<file path="src/rtl/aidan_mcnay_prime_host_pkg.sv">
// Shared definitions for the prime-detector host initiator: state encoding
// and counter-width helpers used by the top and its shift register.
package aidan_mcnay_prime_host_pkg;

   localparam int unsigned STATE_W = 3;

   localparam logic [STATE_W-1:0] S_IDLE      = 3'd0;
   localparam logic [STATE_W-1:0] S_SHIFT_LO  = 3'd1;
   localparam logic [STATE_W-1:0] S_SHIFT_HI  = 3'd2;
   localparam logic [STATE_W-1:0] S_CS_REL    = 3'd3;
   localparam logic [STATE_W-1:0] S_READY     = 3'd4;
   localparam logic [STATE_W-1:0] S_WAIT_LOW  = 3'd5;
   localparam logic [STATE_W-1:0] S_WAIT_HIGH = 3'd6;
   localparam logic [STATE_W-1:0] S_RESP      = 3'd7;

   typedef enum logic [STATE_W-1:0] {
      ST_IDLE      = S_IDLE,
      ST_SHIFT_LO  = S_SHIFT_LO,
      ST_SHIFT_HI  = S_SHIFT_HI,
      ST_CS_REL    = S_CS_REL,
      ST_READY     = S_READY,
      ST_WAIT_LOW  = S_WAIT_LOW,
      ST_WAIT_HIGH = S_WAIT_HIGH,
      ST_RESP      = S_RESP
   } state_t;

   // Phase counter counts 0..max(half_period, ready_hold)-1.
   function automatic int unsigned phase_cnt_w(input int unsigned hp,
                                                input int unsigned rh);
      int unsigned m;
      m = (hp > rh) ? hp : rh;
      return (m < 2) ? 1 : $clog2(m);
   endfunction

   // Bit counter must hold the value nbits itself.
   function automatic int unsigned bit_cnt_w(input int unsigned nb);
      return $clog2(nb + 1);
   endfunction

endpackage

</file>
<file path="src/rtl/aidan_mcnay_piso.sv">
// Parallel-in serial-out shift register, MSB first, zero fill.
// Ports: clk, reset (async, active high), load (capture data_in),
//        en (shift left by one), data_in[nbits-1:0], data_out (current MSB).
module aidan_mcnay_piso
   import aidan_mcnay_prime_host_pkg::*;
#(
   parameter int unsigned nbits = 32
)(
   input  logic             clk,
   input  logic             reset,
   input  logic             load,
   input  logic             en,
   input  logic [nbits-1:0] data_in,
   output logic             data_out
);

   logic [nbits-1:0] sr;

   // Zero fill means the register is empty once every bit has gone out,
   // so data_out idles low between words.
   always_ff @(posedge clk or posedge reset) begin
      if (reset) begin
         sr <= '0;
      end else if (load) begin
         sr <= data_in;
      end else if (en) begin
         sr <= {sr[nbits-2:0], 1'b0};
      end
   end

   assign data_out = sr[nbits-1];

endmodule

</file>
<file path="src/rtl/aidan_mcnay_prime_host.sv">
// Host-side serial initiator for the prime detector. Takes an operand on a
// val/rdy request port, shifts it out MSB-first on SDI/SCLK/CS, pulses
// ready, waits for a fresh done edge and returns is_prime on a val/rdy
// response port.
// Ports: clk, reset (async, active high)
//        req_val/req_rdy/req_data     operand request
//        resp_val/resp_rdy/resp_is_prime  result response
//        SDI, SCLK, CS (active low), ready  serial pins to the detector
//        done, is_prime  asynchronous detector outputs
module aidan_mcnay_prime_host
   import aidan_mcnay_prime_host_pkg::*;
#(
   parameter int unsigned nbits       = 32,
   parameter int unsigned half_period = 8,
   parameter int unsigned ready_hold  = 4
)(
   input  logic             clk,
   input  logic             reset,
   input  logic             req_val,
   output logic             req_rdy,
   input  logic [nbits-1:0] req_data,
   output logic             resp_val,
   input  logic             resp_rdy,
   output logic             resp_is_prime,
   output logic             SDI,
   output logic             SCLK,
   output logic             CS,
   output logic             ready,
   input  logic             done,
   input  logic             is_prime
);

   localparam int unsigned PW = phase_cnt_w(half_period, ready_hold);
   localparam int unsigned BW = bit_cnt_w(nbits);

   localparam logic [PW-1:0] HP_LAST = PW'(half_period - 1);
   localparam logic [PW-1:0] RH_LAST = PW'(ready_hold - 1);
   localparam logic [BW-1:0] NB_LOAD = BW'(nbits);
   localparam logic [BW-1:0] NB_LAST = BW'(1);

   state_t        state;
   logic [PW-1:0] phase;
   logic [BW-1:0] bit_cnt;
   logic          done_m, done_s;
   logic          prime_m, prime_s;
   logic          piso_load;
   logic          piso_en;

   assign piso_load = (state == ST_IDLE) && req_val && req_rdy;
   assign piso_en   = (state == ST_SHIFT_HI) && (phase == HP_LAST);

   // SDI is the shift register MSB directly; it is already zero in idle and
   // during CS release because every loaded bit has been shifted out.
   aidan_mcnay_piso #(.nbits(nbits)) u_piso (
      .clk      (clk),
      .reset    (reset),
      .load     (piso_load),
      .en       (piso_en),
      .data_in  (req_data),
      .data_out (SDI)
   );

   // Sequencer, serial pin drivers and detector-output synchronizers.
   always_ff @(posedge clk or posedge reset) begin
      if (reset) begin
         state         <= ST_IDLE;
         req_rdy       <= 1'b1;
         resp_val      <= 1'b0;
         resp_is_prime <= 1'b0;
         SCLK          <= 1'b0;
         CS            <= 1'b1;
         ready         <= 1'b0;
         phase         <= '0;
         bit_cnt       <= '0;
         done_m        <= 1'b0;
         done_s        <= 1'b0;
         prime_m       <= 1'b0;
         prime_s       <= 1'b0;
      end else begin
         done_m  <= done;
         done_s  <= done_m;
         prime_m <= is_prime;
         prime_s <= prime_m;

         case (state)
            ST_IDLE: begin
               if (req_val && req_rdy) begin
                  req_rdy <= 1'b0;
                  CS      <= 1'b0;
                  SCLK    <= 1'b0;
                  phase   <= '0;
                  bit_cnt <= NB_LOAD;
                  state   <= ST_SHIFT_LO;
               end
            end
            ST_SHIFT_LO: begin
               if (phase == HP_LAST) begin
                  phase <= '0;
                  SCLK  <= 1'b1;
                  state <= ST_SHIFT_HI;
               end else begin
                  phase <= phase + 1'b1;
               end
            end
            ST_SHIFT_HI: begin
               if (phase == HP_LAST) begin
                  phase   <= '0;
                  SCLK    <= 1'b0;
                  bit_cnt <= bit_cnt - 1'b1;
                  if (bit_cnt == NB_LAST) begin
                     CS    <= 1'b1;
                     state <= ST_CS_REL;
                  end else begin
                     state <= ST_SHIFT_LO;
                  end
               end else begin
                  phase <= phase + 1'b1;
               end
            end
            ST_CS_REL: begin
               if (phase == HP_LAST) begin
                  phase <= '0;
                  ready <= 1'b1;
                  state <= ST_READY;
               end else begin
                  phase <= phase + 1'b1;
               end
            end
            ST_READY: begin
               if (phase == RH_LAST) begin
                  phase <= '0;
                  ready <= 1'b0;
                  state <= ST_WAIT_LOW;
               end else begin
                  phase <= phase + 1'b1;
               end
            end
            // A done still high from the previous operand must be seen low
            // before a rising done is trusted.
            ST_WAIT_LOW: begin
               if (!done_s) begin
                  state <= ST_WAIT_HIGH;
               end
            end
            ST_WAIT_HIGH: begin
               if (done_s) begin
                  resp_is_prime <= prime_s;
                  resp_val      <= 1'b1;
                  state         <= ST_RESP;
               end
            end
            ST_RESP: begin
               if (resp_rdy) begin
                  resp_val <= 1'b0;
                  req_rdy  <= 1'b1;
                  state    <= ST_IDLE;
               end
            end
            default: begin
               state <= ST_IDLE;
            end
         endcase
      end
   end

endmodule

</file>
<file path="config.mk">
export PLATFORM = asap7
export DESIGN_NAME = aidan_mcnay_prime_host
export DESIGN_NICKNAME = d
export VERILOG_FILES = /design/src/rtl/aidan_mcnay_prime_host_pkg.sv /design/src/rtl/aidan_mcnay_piso.sv /design/src/rtl/aidan_mcnay_prime_host.sv
export SDC_FILE = /design/constraint.sdc
export NUM_CORES = 1
export LEC_CHECK = 0
export BUFFER_PORTS_ARGS = -buffer_cell BUFx2_ASAP7_75t_R
export CAP_MARGIN = 20
export CORE_ASPECT_RATIO = 0.7
export CORE_MARGIN = 0.75
export CORE_UTILIZATION = 35
export CORNER = BC
export CTS_BUF_LIST = BUFx8_ASAP7_75t_R
export DETAILED_ROUTE_END_ITERATION = 12
export PLACE_DENSITY_LB_ADDON = 0.05
export SYNTH_ARGS = -nofsm -noshare
export SYNTH_HDL_FRONTEND = slang
export SYNTH_SLANG_ARGS = --single-unit
</file>
<file path="constraint.sdc">
# times in ps, capacitances in fF
create_clock -name clk -period 280 [get_ports clk]
set_input_delay 70 -clock clk [delete_from_list [all_inputs] [get_ports clk]]
set_output_delay 70 -clock clk [all_outputs]
set_load 10 [all_outputs]
</file>
Word level (Yosys, flattened, before mapping) --
Cells that the tools add are included.
Cells by class: muxes and demuxes 33, bitwise logic cells 0, add/subtract/negate cells 2, equality and inequality tests 19, multiply operators 0, reductions and logical operators 22, $lt $le $gt $ge 0, divide/modulo/power cells 0, shift-type cells 0
Operators by type and width (count):
- $mux W32 | 2
- $mux W3 | 11
- $pmux W3 S8 | 1
- $eq A3 B3 Y1 const B | 5
- $mux W6 | 2
- $ne A2 B2 Y1 const B | 6
- $pmux W6 S2 | 1
- $reduce_and A3 Y1 | 4
- $reduce_bool A2 Y1 | 5
- $eq A3 B2 Y1 const B | 3
- $mux W1 | 9
- $pmux W3 S3 | 1
- $pmux W1 S2 | 4
- $reduce_and A4 Y1 | 2
- $reduce_and A8 Y1 | 1
- $eq A6 B1 Y1 const B | 1
- $ne A2 B1 Y1 const B | 3
- $reduce_bool A3 Y1 | 2
- $sub A6 B1 Y6 const B | 1
- $logic_and A1 B1 Y1 | 4
- $reduce_and A2 Y1 | 2
- $add A3 B1 Y3 const B | 1
- $eq A3 B1 Y1 const B | 1
- $logic_not A3 Y1 | 1
- other kinds (3) | 3
Word-level totals: RAM bits 0, output and inout bits 7, register bits after elaboration 54, logic and storage cells 90, input bits 38, memories 0, memory bits (read-only) 0, latch bits 0

Logic depth before layout (Yosys ltp) --
Gate-level depths: netlist of the first run.
depth after elaboration 4, depth in mapped cells 8

Hierarchy --
From an unflattened synthesis of the first run, not the netlist that was laid out.
Second synthesis, totals: cell total of the unflattened synthesis 302, area, all modules 44.163 µm²
By module, submodules not included:
- aidan_mcnay_piso | area each 25.048 µm², times used 1, cells each 174
- aidan_mcnay_prime_host | area each 19.114 µm², times used 1, cells each 128

Worst setup path before layout of the first run --
Ideal clock, no wire load.
path kind reg2reg, from reg req_rdy, to reg u_piso.sr[20], cell stages (with the launch flop) 8, setup time 15.2 ps, setup slack 56.6 ps, buffers on the path 2, data arrival time 208.2 ps, cell sequence DFFASRHQNx1 INVx1 AND3x1 BUFx3 BUFx2 NAND2x1 OA211x2 AOI21x1
Between the ends: cells in the longest elaborated chain, start to end 2
RTL lines:
- start: declaration | line aidan_mcnay_prime_host.sv:20 | output logic req_rdy,
- start signal: assignment | line aidan_mcnay_prime_host.sv:67 | req_rdy <= 1'b1;
- start signal: assignment | line aidan_mcnay_prime_host.sv:88 | req_rdy <= 1'b0;
- start signal: assignment | line aidan_mcnay_prime_host.sv:155 | req_rdy <= 1'b1;
- $logic_and A1 B1 Y1 * | line aidan_mcnay_prime_host.sv:49 | assign piso_load = (state == ST_IDLE) && req_val && req_rdy;
- $mux W32 or $reduce_bool A2 Y1 (tied branches)
- end signal: assignment | line aidan_mcnay_piso.sv:25 | sr <= data_in;
- end signal: assignment | line aidan_mcnay_piso.sv:27 | sr <= {sr[nbits-2:0], 1'b0};
- end: declaration | line aidan_mcnay_piso.sv:17 | logic [nbits-1:0] sr;
Mark *: on every way between the ends. The rest lies on a longest branch, timed or not. A chain may end at the register's enable or synchronous reset.

Worst setup path in the final report of the first run --
from reg state[2], to reg u_piso.sr[12]
Between the ends: cells in the longest elaborated chain, start to end 4
RTL lines:
- start: declaration | line aidan_mcnay_prime_host.sv:41 | state_t state;
- start signal: assignment | line aidan_mcnay_prime_host.sv:66 | state <= ST_IDLE;
- start signal: assignment | line aidan_mcnay_prime_host.sv:93 | state <= ST_SHIFT_LO;
- start signal: assignment | line aidan_mcnay_prime_host.sv:100 | state <= ST_SHIFT_HI;
- $logic_not A3 Y1 | line aidan_mcnay_prime_host.sv:49
- $logic_and A1 B1 Y1 (2 in a row) | line aidan_mcnay_prime_host.sv:49
- $mux W32 or $reduce_bool A2 Y1 (tied branches)
Several ways; a longest one is shown, not always the timed one.

==> results of run 1 <==
-- power by group through the flow --
stage | registers (uW) | clock network (uW) | logic, uW
final | 561 | 194 | 662
after global routing | 570 | 205 | 697
after CTS | 562 | 197 | 666
after detailed placement | 568 | 0 | 666
after global placement | 570 | 0 | 663
after floorplan | 557 | 0 | 602
-- final timing paths --
| kind | startpoint | to | slack, ps | cells past startpoint |
|---|---|---|---|---|
| hold / removal | done | done_m | 30 | 1 |
| setup / recovery | state[2] | u_piso.sr[12] | 34 | 6 |
| hold reg to reg | prime_m | prime_s | 32 | 1 |
| min in group asynchronous | reset | state[2] | 51 | 2 |
| max in group asynchronous | reset | u_piso.sr[1] | 173 | 3 |
| setup reg to reg | state[2] | u_piso.sr[12] | 34 | 6 |
-- Yosys cell counts (all sizes together) --
cell	n	share of area
NOR3	1	0.0038
AND3	12	0.028
INV	27	0.028
XNOR2	3	0.011
OR5	2	0.0055
AOI21	35	0.097
TIEHI	1	0.0010
BUF	19	0.039
DFFASRHQN	54	0.48
OA211	33	0.091
OR4	5	0.012
NOR2	6	0.012
OA21	8	0.019
OA31	1	0.0052
OAI21	6	0.017
OA22	1	0.0035
AND2	3	0.0062
OR2	1	0.0021
AO21	8	0.017
AOI211	1	0.0041
AND4	5	0.012
AO22	2	0.0062
MAJ	1	0.0031
NAND2	35	0.072
OAI22	2	0.0069
OR3	6	0.012
-- cells by family after synthesis --
group                      after synthesis
xor gates and xnor gates                 3
DFF                                     54
and+or+nand+nor                         76
AOI/OAI and AO/OA                       97
other                                    1
adders and majority gates                1
buffers and inverters                   46
-- through the flow --
stage | cell area (sq um) | utilization | total power (uW) | hold WS, ps
final | 50.43 | 0.4314 | 1417 | 29.59
after global routing | 50.43 | 0.4314 | 1473 | 27.32
after CTS | 50.43 | 0.4314 | 1425 | 28.93
after detailed placement | 49.28 | 0.4215 | 1234 | 31.47
after global placement | 49.28 | 0.4215 | 1233 | 31.20
after floorplan | 44.57 | - | 1159 | 30.83
-- state kept, by name, summed over array words and instances (netlist names) --
register / flops
CS: 1
SCLK: 1
bit_cnt: 6
done_m: 1
done_s: 1
phase: 3
prime_m: 1
prime_s: 1
ready: 1
req_rdy: 1
resp_is_prime: 1
resp_val: 1
state: 3
u_piso.sr: 32
-- routing by layer --
metal,up-vias,GRT usage
M1,1109,-
M2,1696,0.1689
M3,133,0.1199
M4,34,0.02076
M5,0,0.01265
M6,0,0
M7,-,0
-- final cells by class --
cell class | instances | area [sq um]
multi-input cells | 177 | 18.91
flip-flops and latches | 54 | 20.47
tie cells | 54 | 2.362
fillers | 638 | 66.48
well taps | 66 | 1.925
repair buffers | 56 | 4.432
clock buffers | 6 | 1.050
clock inverters | 2 | 0.1021
inverters | 27 | 1.181
==> metrics.cfg, run 1 <==
[status]
status=finished, final reports clean

[sta]
hold_viol_final=0
setup_viol=0
finalCriticalPeriod_ps=246.2
fmax_ghz=4.062
min_period_over_period=0.8793
setup_ws_ps=33.80
skew_ps=2.384
worstMarginPinSlew_ps=87.01
setup_tns_ps=0
maxSlewViolCount=0
relSlewSlack=0.7281
rsz0062_at_grt=no

[floorplan]
dieArea_sq_um=156.4
start_util=0.3614
core_region_area_sq_um=116.9
core.rowCount=33
io_pins=45
die_h_um=10.69
die_x_um=14.63

[route]
drtPass1Iterations=2
m4_length_um=49
wirelength_um=786
highest_layer=M5
vias_per_cell=6.724
routedWlPerCell_um=1.778
drc_errors=0
drt_iter0_drc=49
drt-m2-wl_um=367
vias=2972
route.m3.wl_um=353
postRouteAntennaNets=0

[cts]
cts_num_sinks=54
numCtsBuffers=5
h-tree-depth=2
post-cts-setup-buffers=0
root_buffer=BUFx8
cts-hold-fix-buffers=0
cts_tree=built
cts.reportedPaths.clkPinSlew_ps=15
cts_buffer_depth=2
clock_latency_ps=38
cts_resized=0

[worst_setup_path]
cp_top_family=compound AO/OA/AOI/OAI gates
crit_top_cell=OA211x2
cp_slowest_stage_delay_ps=58
crit_chain=BUFx3 > NAND2x1 > INVx1 > OA211x2 > OA211x2 > AOI21x1
crit_required_ps=303
crit_fanout=36
worstSetupStartpointType=flop
crit_slowest_cell=DFFASRHQNx1
crit_type=reg -> reg
crit_buf_inv=2
worstPathArrival_ps=269
cp-end-kind=flop

[power_and_ir_drop]
internal-power_uw=835.5
vdd_drop_max_mv=4.759
clkPwrFrac=0.137
p_leak_uw=0.02766
powerDensity_nw_per_um2=28100
pwr-share-seq=0.396
p_switching_uw=581.6
switching_share=0.4104
pwr-share-comb=0.467

[cells_and_area]
drive_gt1_frac=0.3085
final_cell_mix=54 x DFFASRHQNx1, 54 x TIEHIx1, 44 x BUFx2
nNetsFinal=413
final_cells=442
antennaDiodeCount=0
area_growth_pct=19.36

[placement]
post-dp-hpwl_um=569.9
placed_cells=434
port_buffers=44
gp_congestion=0.5202
dp_slack_ps=30.65

[grt]
overflow=0
grt_max_degree=37
grt_pass1_wl_um=1307
grt_pass1_vias=2802
track_usage=0.06567

[synthesis]
synth-compound-area-share=0.2660
syn_area_per_cell_sq_um=0.1520
ys_seq_area_frac=0.4845
syn-cell-area_sq_um=42.25
syn_inst=278
ys_types=29
yosys.area_share.simple=0.1667
synth_comb_area_leader=compound AO/OA/AOI/OAI gates
synth_fa_ha_area_frac=0.003106
synth-xor-area-share=0.01139
synth-seq-cells=54
ys.warnings.count=1

[min_path]
hold_class=in -> reg

[run]
maxCapViolCount=0

Power figures use the tool's default switching activity.
==> run 2, diff against run 1 <==
- MAX_ROUTING_LAYER: unset -> M5
==> run 2 against run 1 <==
  * Core utilization stayed put
  * Clock-buffer cell count stayed put
  * Sequential cell count stayed put
  * Setup slack better by 2.6 ps
  * Sequential share of layout area stayed put
  * Total power hardly changed
  * Register-to-register slack better by 3 ps
  * Critical path type unchanged
  * Critical endpoint is now u_piso.sr[18]
==> metrics.cfg, run 2 (synthesis results as in run 1) <==
[worst_setup_path]
cp-end-kind=flop
cp_slowest_stage_delay_ps=58  ; about the same
crit_type=reg -> reg
crit_top_cell=OA211x2
crit_fanout=36  ; unchanged
r2r_cells=6  ; unchanged
regToRegSetupSlack_ps=36  ; +3 ps
crit_slowest_cell=DFFASRHQNx1
crit_required_ps=303  ; about the same
r2r-start=state[2]
r2r-end=u_piso.sr[18]
worstPathArrival_ps=267  ; -2 ps
crit_chain=BUFx3 > NAND2x1 > INVx1 > OA211x2 > OA211x2 > AOI21x1
worstSetupStartpointType=flop

[cts]
cts_num_sinks=54  ; unchanged
cts-hold-fix-buffers=0  ; unchanged
h-tree-depth=2  ; unchanged
cts_buffer_depth=2  ; unchanged
post-cts-setup-buffers=0  ; unchanged
clock_latency_ps=37  ; about the same
cts.reportedPaths.clkPinSlew_ps=14  ; about the same
cts_tree=built
cts_resized=0  ; unchanged
numCtsBuffers=5  ; unchanged
root_buffer=BUFx8

[power_and_ir_drop]
vdd_drop_max_mv=4.583  ; -3.7%
powerDensity_nw_per_um2=28100  ; about the same
switching_share=0.4105  ; about the same
clkPwrFrac=0.136  ; about the same
p_leak_uw=0.02766  ; unchanged
pwr-share-comb=0.468  ; about the same
pwr-share-seq=0.397  ; about the same
p_switching_uw=581.8  ; about the same
internal-power_uw=835.5  ; about the same

[cells_and_area]
seqCellArea_sq_um=20.47  ; unchanged
final_cell_mix=54 x DFFASRHQNx1, 54 x TIEHIx1, 44 x BUFx2
fin_util=0.4314  ; unchanged
nNetsFinal=413  ; unchanged
antennaDiodeCount=0  ; unchanged
top_register=u_piso.sr
multiInputGateArea_sq_um=18.91  ; unchanged
area_growth_pct=19.36  ; unchanged
drive_gt1_frac=0.3085  ; unchanged
reg.largest.list=u_piso.sr x32, bit_cnt x6
largest_reg_flops=32  ; unchanged
fillerInstances=651  ; +2.0%

[sta]
skew_ps=2.103  ; -0.2805 ps
worstMarginPinSlew_ps=91.12  ; +4.116 ps
setup_tns_ps=0  ; unchanged
hold_viol_final=0  ; unchanged
whs_ps=30.47  ; +0.8884 ps
relSlewSlack=0.7152  ; -0.01286
maxSlewViolCount=0  ; unchanged
rsz0062_at_grt=no
finalCriticalPeriod_ps=243.6  ; -2.634 ps
setup_viol=0  ; unchanged
min_period_over_period=0.8699  ; -0.009407
fmax_ghz=4.106  ; +1.1%

[grt]
grt_pass1_vias=2723  ; -2.8%
grt_pass1_wl_um=1295  ; -0.92%
grt_max_degree=37  ; unchanged
track_usage=0.08518  ; +0.01951
overflow=0  ; unchanged

[run]
maxCapViolCount=0  ; unchanged

[route]
drt_iter0_drc=80  ; +63%
routedWlPerCell_um=1.805  ; +1.5%
drtPass1Iterations=2  ; unchanged
postRouteAntennaNets=0  ; unchanged
wirelength_um=798  ; +1.5%
vias_per_cell=6.597  ; -1.9%
vias=2916  ; -1.9%
drc_errors=0  ; unchanged

[floorplan]
dieArea_sq_um=156.4  ; unchanged
core_region_area_sq_um=116.9  ; unchanged
io_pins=45  ; unchanged
start_util=0.3614  ; unchanged
core.rowCount=33  ; unchanged
die_x_um=14.63  ; unchanged
die_h_um=10.69  ; unchanged

[min_path]
min_from=done
hold_depth=1  ; unchanged
hold_class=in -> reg
whs_endpoint=done_m

[status]
status=finished, final reports clean

[placement]
post-dp-hpwl_um=566.2  ; -0.65%
gp_congestion=0.5646  ; +8.5%
port_buffers=44  ; unchanged

[run 2: cell counts in the layout (fill, tap and decap cells not counted)]
Identical to the previous run, type by type.
[run 2: cell type report]
| cell class | instances | share of cell area |
|---|---|---|
| Clock buffer | 6 | 0.02082 |
| Clock inverter | 2 | 0.002024 |
| Inverter | 27 | 0.02342 |
| Multi-Input combinational cell | 177 | 0.3750 |
| Sequential cell | 54 | 0.4059 |
| Tap cell | 66 | 0.03816 |
| Tie cell | 54 | 0.04683 |
| Timing Repair Buffer | 56 | 0.08789 |
[run 2: critical path: cells and delay by family, from the launching register on]
kind,cells,cell delay [ps]
AO/OA/AOI/OAI,3,114
AND/OR/NAND/NOR,1,16
flip-flops,1,58
buffers and inverters,2,34
[run 2: worst max-delay path by stage]
stage,startpoint,end,slack (ps)
after floorplan,req_rdy,u_piso.sr[20],57
after global placement,req_val,u_piso.sr[17],34
after detailed placement,req_val,u_piso.sr[20],31
after CTS,state[2],u_piso.sr[20],39
after global routing,state[2],u_piso.sr[24],28
final,state[2],u_piso.sr[18],36
[run 2: power groups by stage]
stage          Sequential, uW  Combinational (uW)  Clock [uW]
2_1_floorplan             557                 602           0
5_1_grt                   571                 697         205
3_3_place_gp              570                 663           0
6_report                  562                 663         192
4_1_cts                   562                 666         196
3_5_place_dp              569                 665           0
[run 2: metrics by stage]
| step | instances | cell area (sq um) | power, uW | setup WS (ps) |
|---|---|---|---|---|
| 2_1_floorplan | 331 | 44.57 | 1159 | 56.56 |
| 3_3_place_gp | 434 | 49.28 | 1233 | 33.94 |
| 3_5_place_dp | 434 | 49.28 | 1234 | 30.78 |
| 4_1_cts | 442 | 50.43 | 1424 | 39.17 |
| 5_1_grt | 442 | 50.43 | 1472 | 27.52 |
| 6_report | 442 | 50.43 | 1417 | 36.43 |
[run 2: per-layer routing]
metal,wire [um],up-vias,global-route usage,part of all wire
M7,0,-,-,0
M6,0,0,-,0
M5,22,0,0.01760,0.028
M4,46,32,0.01896,0.058
M3,344,118,0.1113,0.43
M2,385,1657,0.1746,0.48
M1,-,1109,-,-
